## src/rtl/lif_pkg.sv

```systemverilog
// Shared definitions for the lif_array neuron block: FSM state encoding,
// default parameter values and the unsigned saturation helper.
package lif_pkg;

    localparam int DEF_N_CH       = 4;
    localparam int DEF_W          = 8;
    localparam int DEF_LEAK_SHIFT = 1;
    localparam int DEF_REFRAC     = 2;

    // Widest membrane supported by the saturation helper.
    localparam int MAX_W = 32;

    typedef enum logic [1:0] {
        IDLE   = 2'd0,
        UPDATE = 2'd1,
        DONE   = 2'd2
    } lif_state_e;

    // Clamp a (w+1)-bit unsigned sum, zero-extended to MAX_W+1 bits, to 2^w-1.
    function automatic logic [MAX_W-1:0] sat_clip(input logic [MAX_W:0] sum,
                                                  input int unsigned w);
        logic [MAX_W:0] lim;
        lim = ((MAX_W+1)'(1) << w) - (MAX_W+1)'(1);
        if (sum > lim) begin
            return lim[MAX_W-1:0];
        end
        return sum[MAX_W-1:0];
    endfunction

endpackage

```

## src/rtl/lif_array_if.sv

```systemverilog
// Step handshake, channel currents, shared threshold/inhibit, spike output
// and membrane readback for lif_array.
interface lif_array_if #(
    parameter int N_CH = 4,
    parameter int W    = 8
);
    localparam int SEL_W = (N_CH > 1) ? $clog2(N_CH) : 1;

    logic                step_valid;
    logic                step_ready;
    logic [N_CH*W-1:0]   current;
    logic [W-1:0]        threshold;
    logic [W-1:0]        inhibit;
    logic [N_CH-1:0]     spike;
    logic                spike_valid;
    logic [SEL_W-1:0]    state_sel;
    logic [W-1:0]        state_out;

    modport master (
        output step_valid, current, threshold, inhibit, state_sel,
        input  step_ready, spike, spike_valid, state_out
    );

    modport slave (
        input  step_valid, current, threshold, inhibit, state_sel,
        output step_ready, spike, spike_valid, state_out
    );
endinterface

```

## src/rtl/lif_update.sv

```systemverilog
// Combinational single-neuron timestep: shift leak, integrate current,
// saturate, compare against threshold, and count down the refractory period.
module lif_update
    import lif_pkg::*;
#(
    parameter int W          = DEF_W,
    parameter int LEAK_SHIFT = DEF_LEAK_SHIFT,
    parameter int REFRAC     = DEF_REFRAC,
    parameter int RC_W       = 2
) (
    input  logic [W-1:0]    state_in,
    input  logic [RC_W-1:0] rc_in,
    input  logic [W-1:0]    current,
    input  logic [W-1:0]    threshold,
    output logic [W-1:0]    state_next,
    output logic [RC_W-1:0] rc_next,
    output logic            spike
);
    logic [W-1:0] leaked;
    logic [W:0]   sum;
    logic [W-1:0] sat;

    assign leaked = state_in - (state_in >> LEAK_SHIFT);
    assign sum    = {1'b0, leaked} + {1'b0, current};
    assign sat    = W'(sat_clip((MAX_W+1)'(sum), W));

    // Refractory channels are held at zero; otherwise fire or integrate.
    always_comb begin
        // NOTE: every output gets a default first so no path leaves one unassigned (no latch).
        state_next = sat;
        rc_next    = rc_in;
        spike      = 1'b0;
        if (rc_in != '0) begin
            state_next = '0;
            rc_next    = rc_in - RC_W'(1);
        end else if (sat >= threshold) begin
            spike      = 1'b1;
            state_next = '0;
            rc_next    = RC_W'(REFRAC);
        end
    end
endmodule

```

## src/rtl/lif_array.sv

```systemverilog
// Array of N_CH leaky integrate-and-fire neurons sharing one lif_update
// datapath, one channel per cycle. Optional lateral inhibition is enabled
// with the LIF_ARRAY_INHIBIT_EN macro.
module lif_array
    import lif_pkg::*;
#(
    parameter int N_CH       = DEF_N_CH,
    parameter int W          = DEF_W,
    parameter int LEAK_SHIFT = DEF_LEAK_SHIFT,
    parameter int REFRAC     = DEF_REFRAC
) (
    input  logic        clk,
    input  logic        rst_n,
    lif_array_if.slave  bus
);
    localparam int SEL_W = (N_CH > 1) ? $clog2(N_CH) : 1;
    localparam int RC_W  = (REFRAC > 0) ? $clog2(REFRAC + 1) : 1;

    lif_state_e          state_q, state_d;
    logic [SEL_W-1:0]    idx_q;
    logic [N_CH*W-1:0]   cur_q;
    logic [W-1:0]        thr_q;
    logic [N_CH-1:0]     shadow_q;
    logic [N_CH-1:0]     spike_q;
    logic                spike_valid_q;
    logic [W-1:0]        mem_state [N_CH];
    logic [RC_W-1:0]     mem_rc    [N_CH];

    logic [W-1:0]        upd_state;
    logic [RC_W-1:0]     upd_rc;
    logic                upd_spike;

    lif_update #(
        .W          (W),
        .LEAK_SHIFT (LEAK_SHIFT),
        .REFRAC     (REFRAC),
        .RC_W       (RC_W)
    ) u_update (
        .state_in   (mem_state[idx_q]),
        .rc_in      (mem_rc[idx_q]),
        .current    (cur_q[idx_q*W +: W]),
        .threshold  (thr_q),
        .state_next (upd_state),
        .rc_next    (upd_rc),
        .spike      (upd_spike)
    );

    assign bus.step_ready  = (state_q == IDLE);
    assign bus.spike       = spike_q;
    assign bus.spike_valid = spike_valid_q;
    assign bus.state_out   = mem_state[bus.state_sel];

    // FSM state register.
    always_ff @(posedge clk) begin
        // NOTE: sequential state uses non-blocking assignment so all flops update together.
        if (!rst_n) begin
            state_q <= IDLE;
        end else begin
            state_q <= state_d;
        end
    end

    // Next-state logic: accept in IDLE, sweep channels, publish, return.
    always_comb begin
        state_d = state_q;
        case (state_q)
            IDLE:    if (bus.step_valid) state_d = UPDATE;
            UPDATE:  if (idx_q == SEL_W'(N_CH - 1)) state_d = DONE;
            DONE:    state_d = IDLE;
            default: state_d = IDLE;
        endcase
    end

`ifndef LIF_ARRAY_INHIBIT_EN
    logic unused_inhibit;
    assign unused_inhibit = ^bus.inhibit;
`endif

    // Datapath: capture on accept, write back one channel per cycle, publish in DONE.
    always_ff @(posedge clk) begin
        if (!rst_n) begin
            // NOTE: neuron storage is a small flop array and must start from rest, so it is reset too.
            for (int i = 0; i < N_CH; i++) begin
                mem_state[i] <= '0;
                mem_rc[i]    <= '0;
            end
            idx_q         <= '0;
            cur_q         <= '0;
            thr_q         <= '0;
            shadow_q      <= '0;
            spike_q       <= '0;
            spike_valid_q <= 1'b0;
        end else begin
            spike_valid_q <= 1'b0;
            case (state_q)
                IDLE: begin
                    if (bus.step_valid) begin
                        cur_q    <= bus.current;
                        thr_q    <= bus.threshold;
                        shadow_q <= '0;
                        idx_q    <= '0;
                    end
                end
                UPDATE: begin
                    mem_state[idx_q] <= upd_state;
                    mem_rc[idx_q]    <= upd_rc;
                    shadow_q[idx_q]  <= upd_spike;
                    idx_q            <= idx_q + SEL_W'(1);
                end
                DONE: begin
                    spike_q       <= shadow_q;
                    spike_valid_q <= 1'b1;
`ifdef LIF_ARRAY_INHIBIT_EN
                    if (|shadow_q) begin
                        for (int i = 0; i < N_CH; i++) begin
                            if (!shadow_q[i] && (mem_rc[i] == '0)) begin
                                mem_state[i] <= (mem_state[i] > bus.inhibit) ?
                                                mem_state[i] - bus.inhibit : '0;
                            end
                        end
                    end
`endif
                end
                default: ;
            endcase
        end
    end
endmodule

```

## src/flat_wrapper.sv

```systemverilog
// flat-port wrapper written by rule: the top's interface ports become plain ports
module lif_array_flat import lif_pkg::*;
#(
    parameter int N_CH       = DEF_N_CH,
    parameter int W          = DEF_W,
    parameter int LEAK_SHIFT = DEF_LEAK_SHIFT,
    parameter int REFRAC     = DEF_REFRAC
)
  (clk, rst_n, bus_step_valid, bus_current, bus_threshold, bus_inhibit, bus_state_sel, bus_step_ready, bus_spike, bus_spike_valid, bus_state_out);
  lif_array_if #(.N_CH(N_CH), .W(W)) bus_i ();
  input  logic clk;
  input  logic rst_n;
  input wire logic [$bits(bus_i.step_valid)-1:0] bus_step_valid;
  input wire logic [$bits(bus_i.current)-1:0] bus_current;
  input wire logic [$bits(bus_i.threshold)-1:0] bus_threshold;
  input wire logic [$bits(bus_i.inhibit)-1:0] bus_inhibit;
  input wire logic [$bits(bus_i.state_sel)-1:0] bus_state_sel;
  output wire logic [$bits(bus_i.step_ready)-1:0] bus_step_ready;
  output wire logic [$bits(bus_i.spike)-1:0] bus_spike;
  output wire logic [$bits(bus_i.spike_valid)-1:0] bus_spike_valid;
  output wire logic [$bits(bus_i.state_out)-1:0] bus_state_out;
  assign bus_i.step_valid = bus_step_valid;
  assign bus_i.current = bus_current;
  assign bus_i.threshold = bus_threshold;
  assign bus_i.inhibit = bus_inhibit;
  assign bus_i.state_sel = bus_state_sel;
  assign bus_step_ready = bus_i.step_ready;
  assign bus_spike = bus_i.spike;
  assign bus_spike_valid = bus_i.spike_valid;
  assign bus_state_out = bus_i.state_out;
  lif_array #(.N_CH(N_CH), .W(W), .LEAK_SHIFT(LEAK_SHIFT), .REFRAC(REFRAC)) u_core (.clk(clk), .rst_n(rst_n), .bus(bus_i));
endmodule
```

## config.mk

```make
export PLATFORM = ihp-sg13g2
export DESIGN_NAME = lif_array_flat
export DESIGN_NICKNAME = d
export VERILOG_FILES = /design/src/rtl/lif_pkg.sv /design/src/rtl/lif_array_if.sv /design/src/rtl/lif_update.sv /design/src/rtl/lif_array.sv /design/src/flat_wrapper.sv
export SDC_FILE = /design/constraint.sdc
export NUM_CORES = 1
export LEC_CHECK = 0
export BUFFER_PORTS_ARGS = -buffer_cell sg13g2_buf_2
export CAP_MARGIN = 20
export CORE_MARGIN = 18
export CORE_UTILIZATION = 60
export CTS_CLUSTER_SIZE = 5
export DETAILED_ROUTE_END_ITERATION = 7
export GPL_TIMING_DRIVEN = 0
export PLACE_DENSITY_LB_ADDON = 0.1
export SYNTH_ARGS = -nofsm -noshare
export SYNTH_HDL_FRONTEND = slang
export SYNTH_SLANG_ARGS = --single-unit
```

## constraint.sdc

```tcl
create_clock -name clk -period 3.3 [get_ports clk]
set_input_delay 0.99 -clock clk [delete_from_list [all_inputs] [get_ports clk]]
set_output_delay 0.99 -clock clk [all_outputs]
set_load 0.02 [all_outputs]
```

## ihp-sg13g2_excerpts/config.mk

```make
# Excerpt of ihp-sg13g2/config.mk
# A value set with ?= is a default, which the design's own settings replace.
export DONT_USE_CELLS += \
sg13g2_lgcp_1 \
sg13g2_sighold \
sg13g2_slgcp_1 \
sg13g2_dfrbp_2
export IO_PLACER_V ?= Metal2
export IO_PLACER_H ?= Metal3
export MIN_ROUTING_LAYER    ?= Metal2
export MAX_ROUTING_LAYER    ?= Metal5
```

## ihp-sg13g2_excerpts/tech.lef

```lef
# Excerpt of ihp-sg13g2/lef/sg13g2_tech.lef
LAYER Metal2
  TYPE ROUTING ;
  DIRECTION VERTICAL ;
  PITCH 0.48 ;
  WIDTH 0.20 ;
END Metal2
LAYER Metal3
  TYPE ROUTING ;
  DIRECTION HORIZONTAL ;
  PITCH 0.42 ;
  WIDTH 0.20 ;
END Metal3
LAYER Metal4
  TYPE ROUTING ;
  DIRECTION VERTICAL ;
  PITCH 0.48 ;
  WIDTH 0.20 ;
END Metal4
LAYER Metal5
  TYPE ROUTING ;
  DIRECTION HORIZONTAL ;
  PITCH 0.42 ;
  WIDTH 0.20 ;
END Metal5
# Excerpt of ihp-sg13g2/lef/sg13g2_stdcell.lef
SITE CoreSite
  CLASS CORE ;
  SIZE 0.48 BY 3.78 ;
END CoreSite
```

## ihp-sg13g2_excerpts/setRC.tcl

```tcl
# Excerpt of ihp-sg13g2/setRC.tcl
# kohm/um and pF/um, for estimates until the routed wires are extracted.
set_layer_rc -layer Metal2 -resistance 2.53519E-03 -capacitance 1.69121E-04
set_layer_rc -layer Metal3 -resistance 1.54329E-03 -capacitance 1.82832E-04
set_layer_rc -layer Metal4 -resistance 6.31424E-04 -capacitance 1.66454E-04
set_layer_rc -layer Metal5 -resistance 6.84051E-04 -capacitance 8.57431E-05
set_wire_rc -signal -resistance 2.07259E-03 -capacitance 1.73072E-04
set_wire_rc -clock -resistance 2.48603E-03 -capacitance 1.44812E-04
```

## ihp-sg13g2_excerpts/cells.lib

```liberty
/* Parts of the Liberty data used for synthesis and timing (excerpt, values as in the source). It
   holds, for a selection of cell families, the type with the most total area after synthesis of the
   first run. It also covers part of the worst setup path after synthesis of the first run. Some of
   that path's arcs have their delay table, with only the index points near the path's slews and
   loads. Where several tables fit an arc's edges, the slowest sets its delay; tables that set no
   delay on this path are left out. Further tables are examples, with their first few index points
   only. Other cells, attributes and tables are omitted. */
/* ihp-sg13g2/lib/sg13g2_stdcell_typ_1p20V_25C.lib */
library (sg13g2_stdcell_typ_1p20V_25C) {
  delay_model : table_lookup;
  capacitive_load_unit (1,pf);
  leakage_power_unit : "1pW";
  time_unit : "1ns";
  voltage_unit : "1V";
  input_threshold_pct_fall : 50;
  input_threshold_pct_rise : 50;
  nom_temperature : 25;
  nom_voltage : 1.2;
  output_threshold_pct_fall : 50;
  output_threshold_pct_rise : 50;
  slew_lower_threshold_pct_fall : 20;
  slew_lower_threshold_pct_rise : 20;
  slew_upper_threshold_pct_fall : 80;
  slew_upper_threshold_pct_rise : 80;
  operating_conditions (sg13g2_stdcell_typ_1p20V_25C) {
    process : 1;
    temperature : 25;
    voltage : 1.2;
  }
  power_lut_template (POWER_7x7ds1) {
    variable_1 : input_transition_time;
    variable_2 : total_output_net_capacitance;
  }
  lu_table_template (TIMING_DELAY_7x7ds1) {
    variable_1 : input_net_transition;
    variable_2 : total_output_net_capacitance;
  }
  power_lut_template (passive_POWER_7x1ds1) {
    variable_1 : input_transition_time;
  }
  cell (sg13g2_a21oi_1) {
    area : 9.072;
    cell_leakage_power : 114.477;
    pin (Y) {
      direction : "output";
      function : "!((A1*A2)+B1)";
    }
    pin (A1) {
      direction : "input";
      capacitance : 0.00301392;
    }
    pin (A2) {
      direction : "input";
      capacitance : 0.00304949;
    }
    pin (B1) {
      direction : "input";
      capacitance : 0.00287829;
    }
  }
  cell (sg13g2_buf_1) {
    area : 7.2576;
    pin (X) {
      direction : "output";
      function : "A";
      timing () {
        related_pin : "A";
        timing_sense : positive_unate;
        timing_type : combinational;
        cell_rise (TIMING_DELAY_7x7ds1) {
          index_1 ("0.0186, 0.0966");
          index_2 ("0.039, 0.0648, 0.108");
          values ( \
            "0.158891, 0.230819, 0.350969", \
            "0.192875, 0.26469, 0.385024" \
          );
        }
      }
    }
    pin (A) {
      direction : "input";
      capacitance : 0.00226339;
    }
  }
  cell (sg13g2_dfrbpq_1) {
    area : 48.9888;
    cell_leakage_power : 510.516;
    pin (Q) {
      direction : "output";
      function : "IQ";
    }
    pin (CLK) {
      direction : "input";
      capacitance : 0.00276968;
      internal_power () {
        rise_power (passive_POWER_7x1ds1) {
          index_1 ("0.0186, 0.0966");
          values ( \
            "0.0110468, 0.0106605" \
          );
        }
      }
    }
    pin (D) {
      direction : "input";
      capacitance : 0.00141962;
    }
    pin (RESET_B) {
      direction : "input";
      capacitance : 0.00508666;
    }
    ff (IQ,IQN) {
      clear : "RESET_B'";
      clocked_on : "CLK";
      next_state : "D";
    }
  }
  cell (sg13g2_mux4_1) {
    area : 38.1024;
    cell_leakage_power : 464.975;
    pin (X) {
      direction : "output";
      function : "(A0*(!S0*!S1))+(A1*(S0*!S1))+(A2*(!S0*S1))+(A3*(S0*S1))";
      timing () {
        related_pin : "S0";
        timing_sense : negative_unate;
        timing_type : combinational;
        when : "(A2 * !A3 * S1)";
        cell_fall (TIMING_DELAY_7x7ds1) {
          index_1 ("0.0966, 0.174, 0.3294, 0.6408");
          index_2 ("0.001, 0.0234");
          values ( \
            "0.234428, 0.315231", \
            "0.259685, 0.3404", \
            "0.296848, 0.377372", \
            "0.352369, 0.433161" \
          );
        }
      }
      internal_power () {
        related_pin : "S1";
        rise_power (POWER_7x7ds1) {
          index_1 ("0.0186, 0.0966, 0.174");
          index_2 ("0.001, 0.0234");
          values ( \
            "0.00743647, 0.00773567", \
            "0.00772987, 0.00809227", \
            "0.00800182, 0.00827592" \
          );
        }
      }
    }
    pin (A0) {
      direction : "input";
      capacitance : 0.0027824;
    }
    pin (A1) {
      direction : "input";
      capacitance : 0.00275974;
    }
    pin (A2) {
      direction : "input";
      capacitance : 0.00278105;
    }
    pin (A3) {
      direction : "input";
      capacitance : 0.00284281;
    }
    pin (S0) {
      direction : "input";
      capacitance : 0.00824878;
    }
    pin (S1) {
      direction : "input";
      capacitance : 0.00501805;
    }
  }
  cell (sg13g2_nand2_1) {
    area : 7.2576;
    cell_leakage_power : 81.2456;
    pin (Y) {
      direction : "output";
      function : "!(A*B)";
    }
    pin (A) {
      direction : "input";
      capacitance : 0.00288593;
    }
    pin (B) {
      direction : "input";
      capacitance : 0.00297812;
    }
  }
  cell (sg13g2_o21ai_1) {
    area : 9.072;
    cell_leakage_power : 126.64;
    pin (Y) {
      direction : "output";
      function : "!((A1+A2)*B1)";
    }
    pin (A1) {
      direction : "input";
      capacitance : 0.00337155;
    }
    pin (A2) {
      direction : "input";
      capacitance : 0.0033406;
    }
    pin (B1) {
      direction : "input";
      capacitance : 0.00320963;
    }
  }
}
```

# After elaboration in Yosys (flattened, before gate mapping)
# Memories as Yosys holds them, arrays and structs flattened. A register that Yosys moved wholly into a read port is not among the register bits.
# Cells that the tools add are included.
word_totals:
  elab_cells: 66
  ff_bits: 53
  mem_bits_rw: 40
  n_memories: 2
classes:
  reduce_logical: 9
  addsub: 4
  magnitude_cmp: 4
  n_mux: 34
  n_eq_ne: 5
  shifts: 1
mem_list:
  columns: ["memory", "words", "word_bits", "rd", "rd_clocked_by_memory_dff", "wr", "line", "rtl"]
  rows:
  - ["u_core.mem_state", 4, 8, 2, 1, 4, "lif_array.sv:26", "logic [W-1:0] mem_state [N_CH];"]
  - ["u_core.mem_rc", 4, 2, 1, 1, 4, "lif_array.sv:27", "logic [RC_W-1:0] mem_rc [N_CH];"]
ops:
  columns: ["op", "n"]
  rows:
  - ["two-way mux 8 bit", 5]
  - ["variable part select 32 x 6 -> 8 bit", 1]
  - ["two-way mux 2 bit", 12]
  - ["two-way mux 1 bit", 11]
  - ["adder 8 x 8 -> 9 bit", 1]
  - ["> comparator 9 x 8 -> 1 bit (second input constant)", 1]
  - [">= comparator 8 bit", 1]
  - ["one-hot mux 2 bit (2 select lines)", 2]
  - ["one-hot mux 4 bit (2 select lines)", 1]
  - ["OR reduction 8 bit", 1]
  - ["subtractor 8 x 7 -> 8 bit", 1]
  - ["AND reduction 2 bit", 3]
  - ["bitwise mux 4 bit", 1]
  - ["== test 2 bit (second input constant)", 2]
  - ["two-way mux 4 bit", 1]
  - ["nonzero test 2 bit", 2]
  - ["< comparator 2 x 3 -> 1 bit (second input constant)", 1]
  - ["adder 2 x 1 -> 2 bit (second input constant)", 1]
  - ["demux 1 bit (select 2 bit)", 1]
  - ["== test 2 x 1 -> 1 bit (second input constant)", 1]
  - [">= comparator 2 x 1 -> 1 bit (second input constant)", 1]
  - ["zero test 2 bit", 1]
  - ["!= test 2 x 1 -> 1 bit (second input constant)", 1]
  - ["!= test 2 bit (second input constant)", 1]
  - ["3 further kinds", 3]

# Logic depth before layout (Yosys ltp)
# Gate-level depths: netlist of the first run.
logic_depth:
  word_depth: 10
  ltp_mapped: 19

# By module
# Synthesis of the first run repeated with hierarchy kept, for this count alone.
unflattened:
  cells_unflattened: 640
  area_unflattened_um2: 10913.2
by_module_without_submodules:
  columns: ["mod", "cells_per_inst", "seq_area_each_um2", "instances", "area_per_inst_um2"]
  rows:
  - ["lif_array", 469, 4653.9, 1, 9124.6]
  - ["lif_update", 171, 0.0, 1, 1788.6]

# Worst setup path after synthesis of the first run
# Ideal clock, no wire load.
synth_timing:
  path_type: "input port to output port"
  startpoint: "input port bus_state_sel[0]"
  endpoint: "output port bus_state_out[0]"
  cell_stages: 2
  required_ns: 2.310
  slack_ns: 0.694
  arrival_ns: 1.616
  cell_sequence: "buf_1 -> mux4_1"
synth_via:
  elab_chain_len: 1
synth_lines:
  columns: ["element", "line", "rtl"]
  rows:
  - ["start, declared", "flat_wrapper.sv:17", "input wire logic [$bits(bus_i.state_sel)-1:0] bus_state_sel;"]
  - ["memory read (4 x 8 bit)", null, null]
  - ["end, declared", "flat_wrapper.sv:21", "output wire logic [$bits(bus_i.state_out)-1:0] bus_state_out;"]
# Every way passes these cells.

# The excerpt's cells in the synthesized netlist of the first run
synth_cells_by_type:
  columns: ["cell", "n", "area_um2"]
  rows:
  - ["dfrbpq_1", 95, 4653.9]
  - ["mux4_1", 26, 990.7]
  - ["o21ai_1", 89, 807.4]
  - ["nand2_1", 111, 805.6]
  - ["a21oi_1", 77, 698.5]
  - ["buf_1", 39, 283.0]
  - ["types not in the excerpt (32)", 272, 2949.8]
  - ["total", 709, 11189.0]

# Worst setup path after synthesis of the first run, arc by arc
# Ideal clock, no wire load.
synth_path_start:
  path_type: "input port to output port"
  port_arrival_ns: 0.9900
synth_arcs:
  columns: ["cell", "pins", "edge_in_out", "input_transition_ns", "output_load_pF", "arc_delay_ns"]
  rows:
  - ["buf_1", "A -> X", "rise -> rise", 0.0000, 0.0786, 0.2612]
  - ["mux4_1", "S0 -> X", "rise -> fall", 0.3267, 0.0200, 0.3645]
synth_path_end:
  arrival_ns: 1.6157
  required_ns: 2.3100
  slack_ns: 0.6943

==> results of run 1 <==
## repair_timing
item,in CTS,in global routing
setup buffers,8,2
setup endpoints to repair,37,21
gates resized for setup,13,18
pin swaps,4,11
cloned,0,0
## stage by stage
stage / hold WS [ns] / util (%) / instance area, um2 / worst slack, ns
floorplan: 0.262 / - / 11900 / 0.694
global placement: 0.276 / 68.5 / 12400 / 0.533
detailed placement: 0.280 / 70.2 / 12700 / -0.715
CTS: 0.290 / 73.0 / 13200 / 0.00995
global route: 0.304 / 73.7 / 13300 / 0.00424
finish: 0.289 / 73.7 / 13300 / 0.147
## sequential cells by signal, indices dropped and copies added (netlist names), named ones only
name                    flops
u_core.bus.spike            4
u_core.bus.spike_valid      1
u_core.cur_q               32
u_core.idx_q                2
u_core.mem_rc               8
u_core.mem_state           32
u_core.shadow_q             4
u_core.state_q              2
u_core.thr_q                8
## layout make-up
cell class,count,share of cell area (%)
Tie cell,95,5.19
Sequential cell,95,35.0
Clock buffer,17,2.95
Timing Repair Buffer,106,7.39
Buffer,67,6.22
Multi-Input combinational cell,530,42.5
Inverter,16,0.656
Clock inverter,1,0.0410
## cells by family (layout without fill, tap and decap cells)
logic type,Yosys count,after routing,synth area share [%]
AND/OR/NAND/NOR,287,287,21.6
AO/OA/AOI/OAI,197,197,17.0
flip-flops,95,95,41.6
buffers and inverters,83,207,8.08
multiplexers,32,32,9.83
XOR/XNOR,14,14,1.82
other,1,95,0.0649
## per-layer routing
metal,share of wire [%],track usage (%)
Metal2,52,29.5
Metal3,42,16.7
Metal4,5.8,0.764
Metal5,0.23,0
## where the power goes
group          switching [mW]  internal, mW
sequential             0.0144          1.60
clock                   0.295         0.367
combinational           0.247         0.210
## path summary, 6_finish.rpt
path                                  to  cells past startpoint                 from  slack (ns)
setup reg to reg  u_core.mem_state[1][4]                     22                 flop        0.15
setup / recovery  u_core.mem_state[1][4]                     22                 flop        0.15
hold reg to reg      u_core.mem_rc[1][0]                      2  u_core.mem_rc[1][0]        0.29
hold / removal       u_core.mem_rc[1][0]                      2  u_core.mem_rc[1][0]        0.29
## cells in the final DEF (no fill, tap or decap), drive strengths merged, types with 8 or more instances in the layout
| master | instances |
|---|---|
| nor2 | 62 |
| nand2 | 111 |
| inv | 17 |
| mux4 | 26 |
| a21o | 9 |
| a22oi | 11 |
| xnor2 | 11 |
| buf | 190 |
| and3 | 8 |
| and2 | 12 |
| o21ai | 89 |
| nor3 | 13 |
| a21oi | 82 |
| nand3 | 46 |
| dfrbpq | 95 |
| tiehi | 95 |
## critical path, delay by kind of cell, from the launching register on
| kind | cells | cell delay, ns |
|---|---|---|
| muxes | 1 | 0.24 |
| and+or+nand+nor | 5 | 0.92 |
| buffers and inverters | 11 | 1.03 |
| DFF | 1 | 0.20 |
| AOI/OAI and AO/OA | 5 | 0.64 |
==> results by group, run 1 <==
Synth
  – Sequential area share after synthesis: 41.6%
  – Top post-synthesis cells by count: nand2_1, dfrbpq_1, o21ai_1, a21oi_1, nor2_1
  – Syn_area_per_cell: 15.8 um2
  – Number of synthesis warnings: 1
  – Post-Syn Area: 11200 um2
  – #FFs+latches synth: 95
  – Synth area leaders: dfrbpq_1, mux4_1, o21ai_1, nand2_1, a21oi_1
  – Top-count cell post-synth: nand2_1
  – Biggest area consumer among synthesized cells: dfrbpq_1
  – Yosys cell types: 38
  – Yosys top cell area share: 41.6%
  – Ys flop type: dfrbpq_1
  – Synth Instances: 709

Die
  – Die height: 173 um
  – N_taps: 0
  – Chip Width: 173 um
  – Area of the die: 29800 um2
  – Core Footprint: 18000 um2
  – I/O Pins: 67
  – Row Count: 35
  – Starting density of the core: 62.0%

Cells and area
  – Fin nets: 981
  – # diodes: 0
  – Area of the multi-input gates: 5650 um2
  – Final cell count without fillers: 927
  – Register Area: 4660 um2
  – Fillers: 858
  – Area grow syn2layout: 18.7%
  – Share of cells above drive strength 1: 13.8%

Routing
  – DR iter-0 viols: 378
  – Metal3 wire len: 10.1 mm
  – Antenna viol nets, final: 0
  – DRT Pass-1 Iters: 4
  – Final WL: 24.2 mm
  – Metal4 wire len: 1.40 mm
  – Metal2 WL: 12.7 mm
  – DRC: 0
  – Drt via density: 6.41
  – Via count: 5938
  – Routed len/inst: 26.2 um

GRT
  – Initial antenna violation count: 0
  – Grt total ovfl: 0
  – Vias in the first global route: 5892
  – Largest net degree at the start of global routing: 17
  – Gr usage total: 11.4%
  – First-pass GRT wire length: 38.2 mm

Timing
  – Setup TNS: 0 ns
  – Final worst path period share: 95.5%
  – Final Skew: 0.0114 ns
  – Final min period: 3.15 ns
  – Final setup violating endpoints: 0
  – Rel. slew slack: 82.1%
  – Max-fanout violation count: 1
  – F_max: 0.317 GHz
  – Max-slew violations: 0
  – Final hold violations: 0
  – Slew @ Worst Pin: 0.448 ns
  – RSZ-0062 raised after global routing: false

Hold path
  – Min-delay worst type: flop to flop

Clocking
  – Clock transition at path regs: 0.04 ns
  – Clock sink count: 95
  – Hold buffers post-CTS: 0
  – Max H-tree Level: 4
  – Clock Latency Late Sink: 0.34 ns
  – CTS tree: done
  – CTS Root Cell: buf_4
  – CTS max path bufs: 2
  – TritonCTS buffer count: 17

Place
  – Number of port buffers: 54
  – Routability cong.: 0.503
  – Dpl cells: 899
  – Detailed placer's ending HPWL: 19.0 mm

Setup path
  – CP arrival: 3.36 ns
  – Crit path max fanout: 8
  – Worst path slowest cell: mux4_1
  – WS Path Type: flop to flop
  – Highest cell delay on the worst timing path: 0.24 ns
  – Worst setup EP type: flop
  – CP Cell Sequence: buf_16, buf_16, mux4_1, buf_2, buf_2, nand3_1, nor4_2, a21oi_2, or4_1, buf_4, a221oi_1, or4_1, o21ai_1, or4_1, buf_4, buf_4, a21o_2, buf_16, buf_8, buf_16, buf_4, o21ai_1
  – Worst setup SP type: flop
  – Crit path required time: 3.50 ns

Status
  – Failing checks: fanout limit
  – Status: finished with violations

Power
  – VDD IR-drop max: 6080 uV
  – LEAKAGE: 369 nW
  – Power Total: 2.73 mW
  – Pwr dens: 206 nW/um2

Run
  – Max_cap viols: 0
(Power assumes the default switching activity.)
==> run 2: changes to the inputs <==
Settings changed: BUFFER_PORTS_ARGS -buffer_cell sg13g2_buf_2 to default, DONT_BUFFER_PORTS from default to 1, SLEW_MARGIN from default to 20.
==> run 2 against run 1 <==
The run still ends with fanout limit unresolved. Register-to-register slack improved by 0.03 ns. Sequential cell count unchanged. Sequential power hardly changed. Die area unchanged. Clock power about the same. First-iteration DRC count shrank 6.3%. Setup slack better by 0.035 ns. Design area is 3.2% lower. Sequential share of layout area is 1.2 points higher. Combinational power down 3%. Critical endpoint is now u_core.shadow_q[3].
==> results by group, run 2 (synthesized netlist as in run 1, its figures left out) <==
Status
  – Status: finished with violations
  – Failing checks: fanout limit

Timing
  – Final worst path period share: 94.5%
  – Slew @ Worst Pin: 0.484 ns
  – Setup slack after layout: 0.182 ns
  – Max-fanout violation count: 1
  – WHS: 0.294 ns
  – Final Skew: 0.00938 ns
  – Final hold violations: 0
  – Final setup violating endpoints: 0
  – F_max: 0.321 GHz
  – Setup TNS: 0 ns
  – Max-slew violations: 0
  – Final min period: 3.12 ns
  – Rel. slew slack: 80.7%

Clocking
  – TritonCTS buffer count: 17
  – CTS tree: done
  – Max H-tree Level: 4
  – Clock sink count: 95
  – CTS Root Cell: buf_4
  – Hold buffers post-CTS: 0
  – Clock transition at path regs: 0.04 ns
  – Clock Latency Late Sink: 0.34 ns
  – CTS max path bufs: 2

Place
  – Place WS: -0.766 ns
  – Detailed placer's ending HPWL: 18.8 mm
  – Dpl cells: 844
  – Total placed instance area: 12200 um2
  – Routability cong.: 0.506
  – Number of port buffers: 0

GRT
  – Gr usage total: 11.3%
  – Grt total ovfl: 0
  – Initial antenna violation count: 0
  – Largest net degree at the start of global routing: 17
  – First-pass GRT wire length: 38.0 mm
  – Vias in the first global route: 5654

Die
  – Starting density of the core: 62.0%
  – Row Count: 35
  – I/O Pins: 67
  – Die height: 173 um
  – N_taps: 0
  – Core Footprint: 18000 um2
  – Chip Width: 173 um
  – Area of the die: 29800 um2

Routing
  – DRC: 0
  – Via count: 5748
  – DRT Pass-1 Iters: 5
  – Drt via density: 6.53
  – DR iter-0 viols: 354
  – Routed len/inst: 27.8 um
  – Antenna viol nets, final: 0
  – Final WL: 24.4 mm

Hold path
  – Min-delay worst type: flop to flop

Cells and area
  – # diodes: 0
  – Largest regs: u_core.cur_q: 32 flops, u_core.mem_state: 32 flops
  – Final cell count without fillers: 880
  – Commonest non-fill, non-tap cell in the layout: nand2_1
  – Area grow syn2layout: 14.9%
  – Design Area, Final: 12900 um2
  – Commonest non-fill, non-tap cells in the layout: nand2_1, tiehi, dfrbpq_1
  – Fin nets: 934
  – End-of-flow core utilization: 71.3%
  – Share of cells above drive strength 1: 8.52%
  – Fillers: 867

Setup path
  – Worst setup EP type: flop
  – Worst setup SP type: flop
  – Crit path required time: 3.52 ns
  – WS Path Type: flop to flop
  – CP arrival: 3.34 ns
  – Crit path max fanout: 8

Power
  – VDD IR-drop max: 2950 uV
  – Pwr dens: 211 nW/um2
  – LEAKAGE: 389 nW
  – Power Total: 2.72 mW

Run
  – Max_cap viols: 0
run 2: critical path, stage by stage (launching register included):
cell,delay (ns)
dfrbpq_2,0.20
buf_16,0.08
buf_8,0.10
mux4_1,0.26
buf_8,0.11
and3_2,0.14
buf_4,0.10
buf_8,0.07
buf_4,0.10
and2_2,0.11
a21oi_2,0.05
a221oi_1,0.21
a21oi_2,0.16
buf_4,0.12
inv_1,0.05
a22oi_1,0.09
buf_1,0.09
nor4_2,0.29
buf_8,0.15
buf_1,0.19
nor4_1,0.10
or4_1,0.22
run 2: cell type report:
class | instances | area, um2 | area share, %
repair buffers | 60 | 553 | 4.30
clock inverters | 1 | 5.44 | 0.0423
flip-flops and latches | 95 | 4660 | 36.2
clock buffers | 17 | 392 | 3.05
tie cells | 95 | 689 | 5.36
multi-input cells | 530 | 5650 | 43.9
plain buffers | 66 | 827 | 6.43
inverters | 16 | 87.1 | 0.677
run 2: worst paths after layout:
path,from,end,slack [ns],depth (start not counted)
hold reg to reg,u_core.mem_rc[3][0],u_core.mem_rc[3][0],0.29,2
setup reg to reg,flop,u_core.shadow_q[3],0.18,21
setup / recovery,flop,u_core.shadow_q[3],0.18,21
hold / removal,u_core.mem_rc[3][0],u_core.mem_rc[3][0],0.29,2
run 2: per-layer routing:
| layer | wire (um) | track usage, % | vias to the layer above |
|---|---|---|---|
| Metal4 | 1790 | 0.963 | 10 |
| Metal5 | 67 | 0 | - |
| Metal2 | 12500 | 28.8 | 2606 |
| Metal3 | 10100 | 16.8 | 298 |
| Metal1 | - | - | 2834 |
run 2: power by group:
| part | switching [mW] | total, mW | internal (mW) |
|---|---|---|---|
| Combinational | 0.243 | 0.443 | 0.200 |
| Clock | 0.293 | 0.660 | 0.367 |
| Sequential | 0.0146 | 1.62 | 1.60 |
| Total | 0.550 | 2.72 | 2.17 |
run 2: repair_timing:
action,CTS,global route
gates resized for setup,13,21
pin swaps,5,14
setup buffers,5,13
endpoints found under the setup margin,40,24
==> run 3: changes to the inputs <==
Settings changed: ABC_CLOCK_PERIOD_IN_PS from default to 3300, REMOVE_ABC_BUFFERS from default to 1.
==> run 3 against run 2 <==
Count of clock-buffer cells in the layout is the same. Combinational power shrank 28%. First-iteration DRC count grew 6.8%. Sequential cell count is the same. The run still ends with fanout limit unresolved. Die area is the same. Global-route usage shrank 1.0 points. Setup slack gained 0.017 ns. Register-to-register slack gained 0.02 ns. Hold slack lost 0.0011 ns. Final cell count shrank 6.8%. Core utilization shrank 4.9 points.
==> results by group, run 3 (synthesized netlist as in run 1, its figures left out) <==
Setup path
  – Worst reg-to-reg setup slack: 0.20 ns
  – Crit path required time: 3.51 ns
  – Register-to-Register Path Depth: 17
  – Crit path max fanout: 8
  – CP arrival: 3.31 ns
  – Worst setup SP type: flop
  – Reg2reg end: u_core.mem_state[2][2]
  – Worst setup EP type: flop
  – WS Path Type: flop to flop

GRT
  – First-pass GRT wire length: 34.9 mm
  – Vias in the first global route: 5322
  – Grt total ovfl: 0
  – Initial antenna violation count: 0
  – Largest net degree at the start of global routing: 44
  – Gr usage total: 10.3%

Timing
  – Rel. slew slack: 86.5%
  – Final setup violating endpoints: 0
  – Max-fanout violation count: 1
  – Final hold violations: 0
  – Final Skew: 0.00642 ns
  – Setup TNS: 0 ns
  – Final worst path period share: 94.0%
  – Max-slew violations: 0
  – Slew @ Worst Pin: 0.339 ns
  – F_max: 0.322 GHz
  – Final min period: 3.10 ns

Routing
  – DRT Pass-1 Iters: 4
  – Antenna viol nets, final: 0
  – DRC: 0
  – Via count: 5341
  – Drt via density: 6.51
  – Final WL: 22.1 mm
  – Metal4 wire len: 709 um
  – DR iter-0 viols: 378
  – Metal2 WL: 11.4 mm
  – Uppermost routed layer: Metal5
  – Metal3 wire len: 9.99 mm
  – Routed len/inst: 27.0 um

Power
  – Sw Share: 19.8%
  – Logic gate share of total power: 12.3%
  – Pwr dens: 217 nW/um2
  – Clock Power Share: 25.5%
  – LEAKAGE: 425 nW
  – Int Power: 2.08 mW
  – VDD IR-drop max: 2670 uV
  – Net Sw Power: 515 uW
  – Seq pwr share: 62.2%

Cells and area
  – Fillers: 913
  – End-of-flow core utilization: 66.4%
  – Fin nets: 874
  – Final cell count without fillers: 820
  – Commonest non-fill, non-tap cells in the layout: nand2_1, tiehi, dfrbpq_1
  – Largest regs: u_core.cur_q: 32 flops, u_core.mem_state: 32 flops
  – Share of cells above drive strength 1: 5.12%
  – # diodes: 0
  – Design Area, Final: 12000 um2
  – Area grow syn2layout: 7.09%
  – Commonest non-fill, non-tap cell in the layout: nand2_1

Clocking
  – Clock sink count: 95
  – Clock Latency Late Sink: 0.34 ns
  – TritonCTS buffer count: 17
  – CTS max path bufs: 2
  – Clock transition at path regs: 0.04 ns
  – CTS tree: done
  – Max H-tree Level: 4
  – CTS Root Cell: buf_4
  – Hold buffers post-CTS: 0

Run
  – Max_cap viols: 0

Die
  – Row Count: 35
  – Die height: 173 um
  – Chip Width: 173 um
  – I/O Pins: 67
  – N_taps: 0
  – Starting density of the core: 62.0%
  – Area of the die: 29800 um2
  – Core Footprint: 18000 um2

Place
  – Detailed placer's ending HPWL: 16.9 mm
  – Dpl cells: 792
  – Total placed instance area: 11500 um2
  – Routability cong.: 0.517
  – Number of port buffers: 0

Status
  – Status: finished with violations
  – Failing checks: fanout limit

Hold path
  – Hold path cells: 2
  – Min-delay worst type: flop to flop
  – Hold_sp: u_core.mem_rc[1][0]
  – Hold endpoint: u_core.mem_rc[1][0]
==> run 3: changes by cell type in the layout (fill, tap and decap cells not counted), moves of 2 or more <==
cell	change
a21oi_1	+2
buf_16	-5
buf_8	-7
buf_4	-15
buf_2	-2
a21oi_2	-2
buf_1	-31
==> run 3: stage by stage <==
step / total power [mW] / setup slack [ns] / hold WS, ns
detailed placement: 1.94 / -0.500 / 0.279
global route: 2.69 / -0.00474 / 0.319
CTS: 2.60 / 0.0340 / 0.289
global placement: 1.90 / -0.882 / 0.274
floorplan: 1.84 / 0.0954 / 0.262
finish: 2.60 / 0.199 / 0.293
==> run 3: per-layer routing <==
metal,up-vias,track usage (%)
Metal5,-,0
Metal4,2,0.183
Metal3,163,16.6
Metal2,2462,25.3
Metal1,2714,-
==> run 3: how the worst max path moves through the flow <==
stage	end	from	slack, ns	cells after the start
finish	u_core.mem_state[2][2]	flop	0.20	17
global placement	u_core.mem_state[0][7]	flop	-0.88	11
floorplan	u_core.shadow_q[3]	flop	0.1	11
CTS	u_core.mem_state[2][1]	flop	0.03	16
global route	u_core.mem_state[1][4]	u_core.idx_q[0]	-0.005	16
detailed placement	u_core.mem_state[2][1]	flop	-0.50	16
==> run 3: what timing repair did <==
action | CTS | global route
pin swaps | 1 | 5
resized for setup | 6 | 8
endpoints found under the setup margin | 40 | 29
setup buffers | 5 | 5
cloned | 0 | 0
==> run 3: layout make-up <==
cell class | count | area, um2 | area share, %
multi-input cells | 530 | 5620 | 46.9
clock inverters | 1 | 5.44 | 0.0454
clock buffers | 17 | 392 | 3.27
tie cells | 95 | 689 | 5.75
flip-flops and latches | 95 | 4660 | 38.9
inverters | 16 | 87.1 | 0.727
repair buffers | 66 | 528 | 4.41
==> run 3: power groups by stage <==
stage                     logic [mW]  clock network [mW]  registers [mW]
after floorplan                0.206                   0            1.63
after global placement         0.261                   0            1.64
after detailed placement       0.305                   0            1.63
after CTS                      0.311               0.672            1.62
after global routing           0.351               0.718            1.62
final                          0.321               0.662            1.62
==> run 3: critical path, cell delays in order (launching register included) <==
cell,delay [ns]
dfrbpq_1,0.27
buf_4,0.20
mux4_1,0.19
buf_2,0.13
o21ai_1,0.07
a221oi_1,0.17
buf_2,0.13
o21ai_1,0.10
or4_1,0.26
a221oi_1,0.25
or4_1,0.17
o21ai_1,0.08
or4_1,0.24
buf_2,0.16
a21o_2,0.15
buf_1,0.12
buf_1,0.17
o21ai_1,0.12
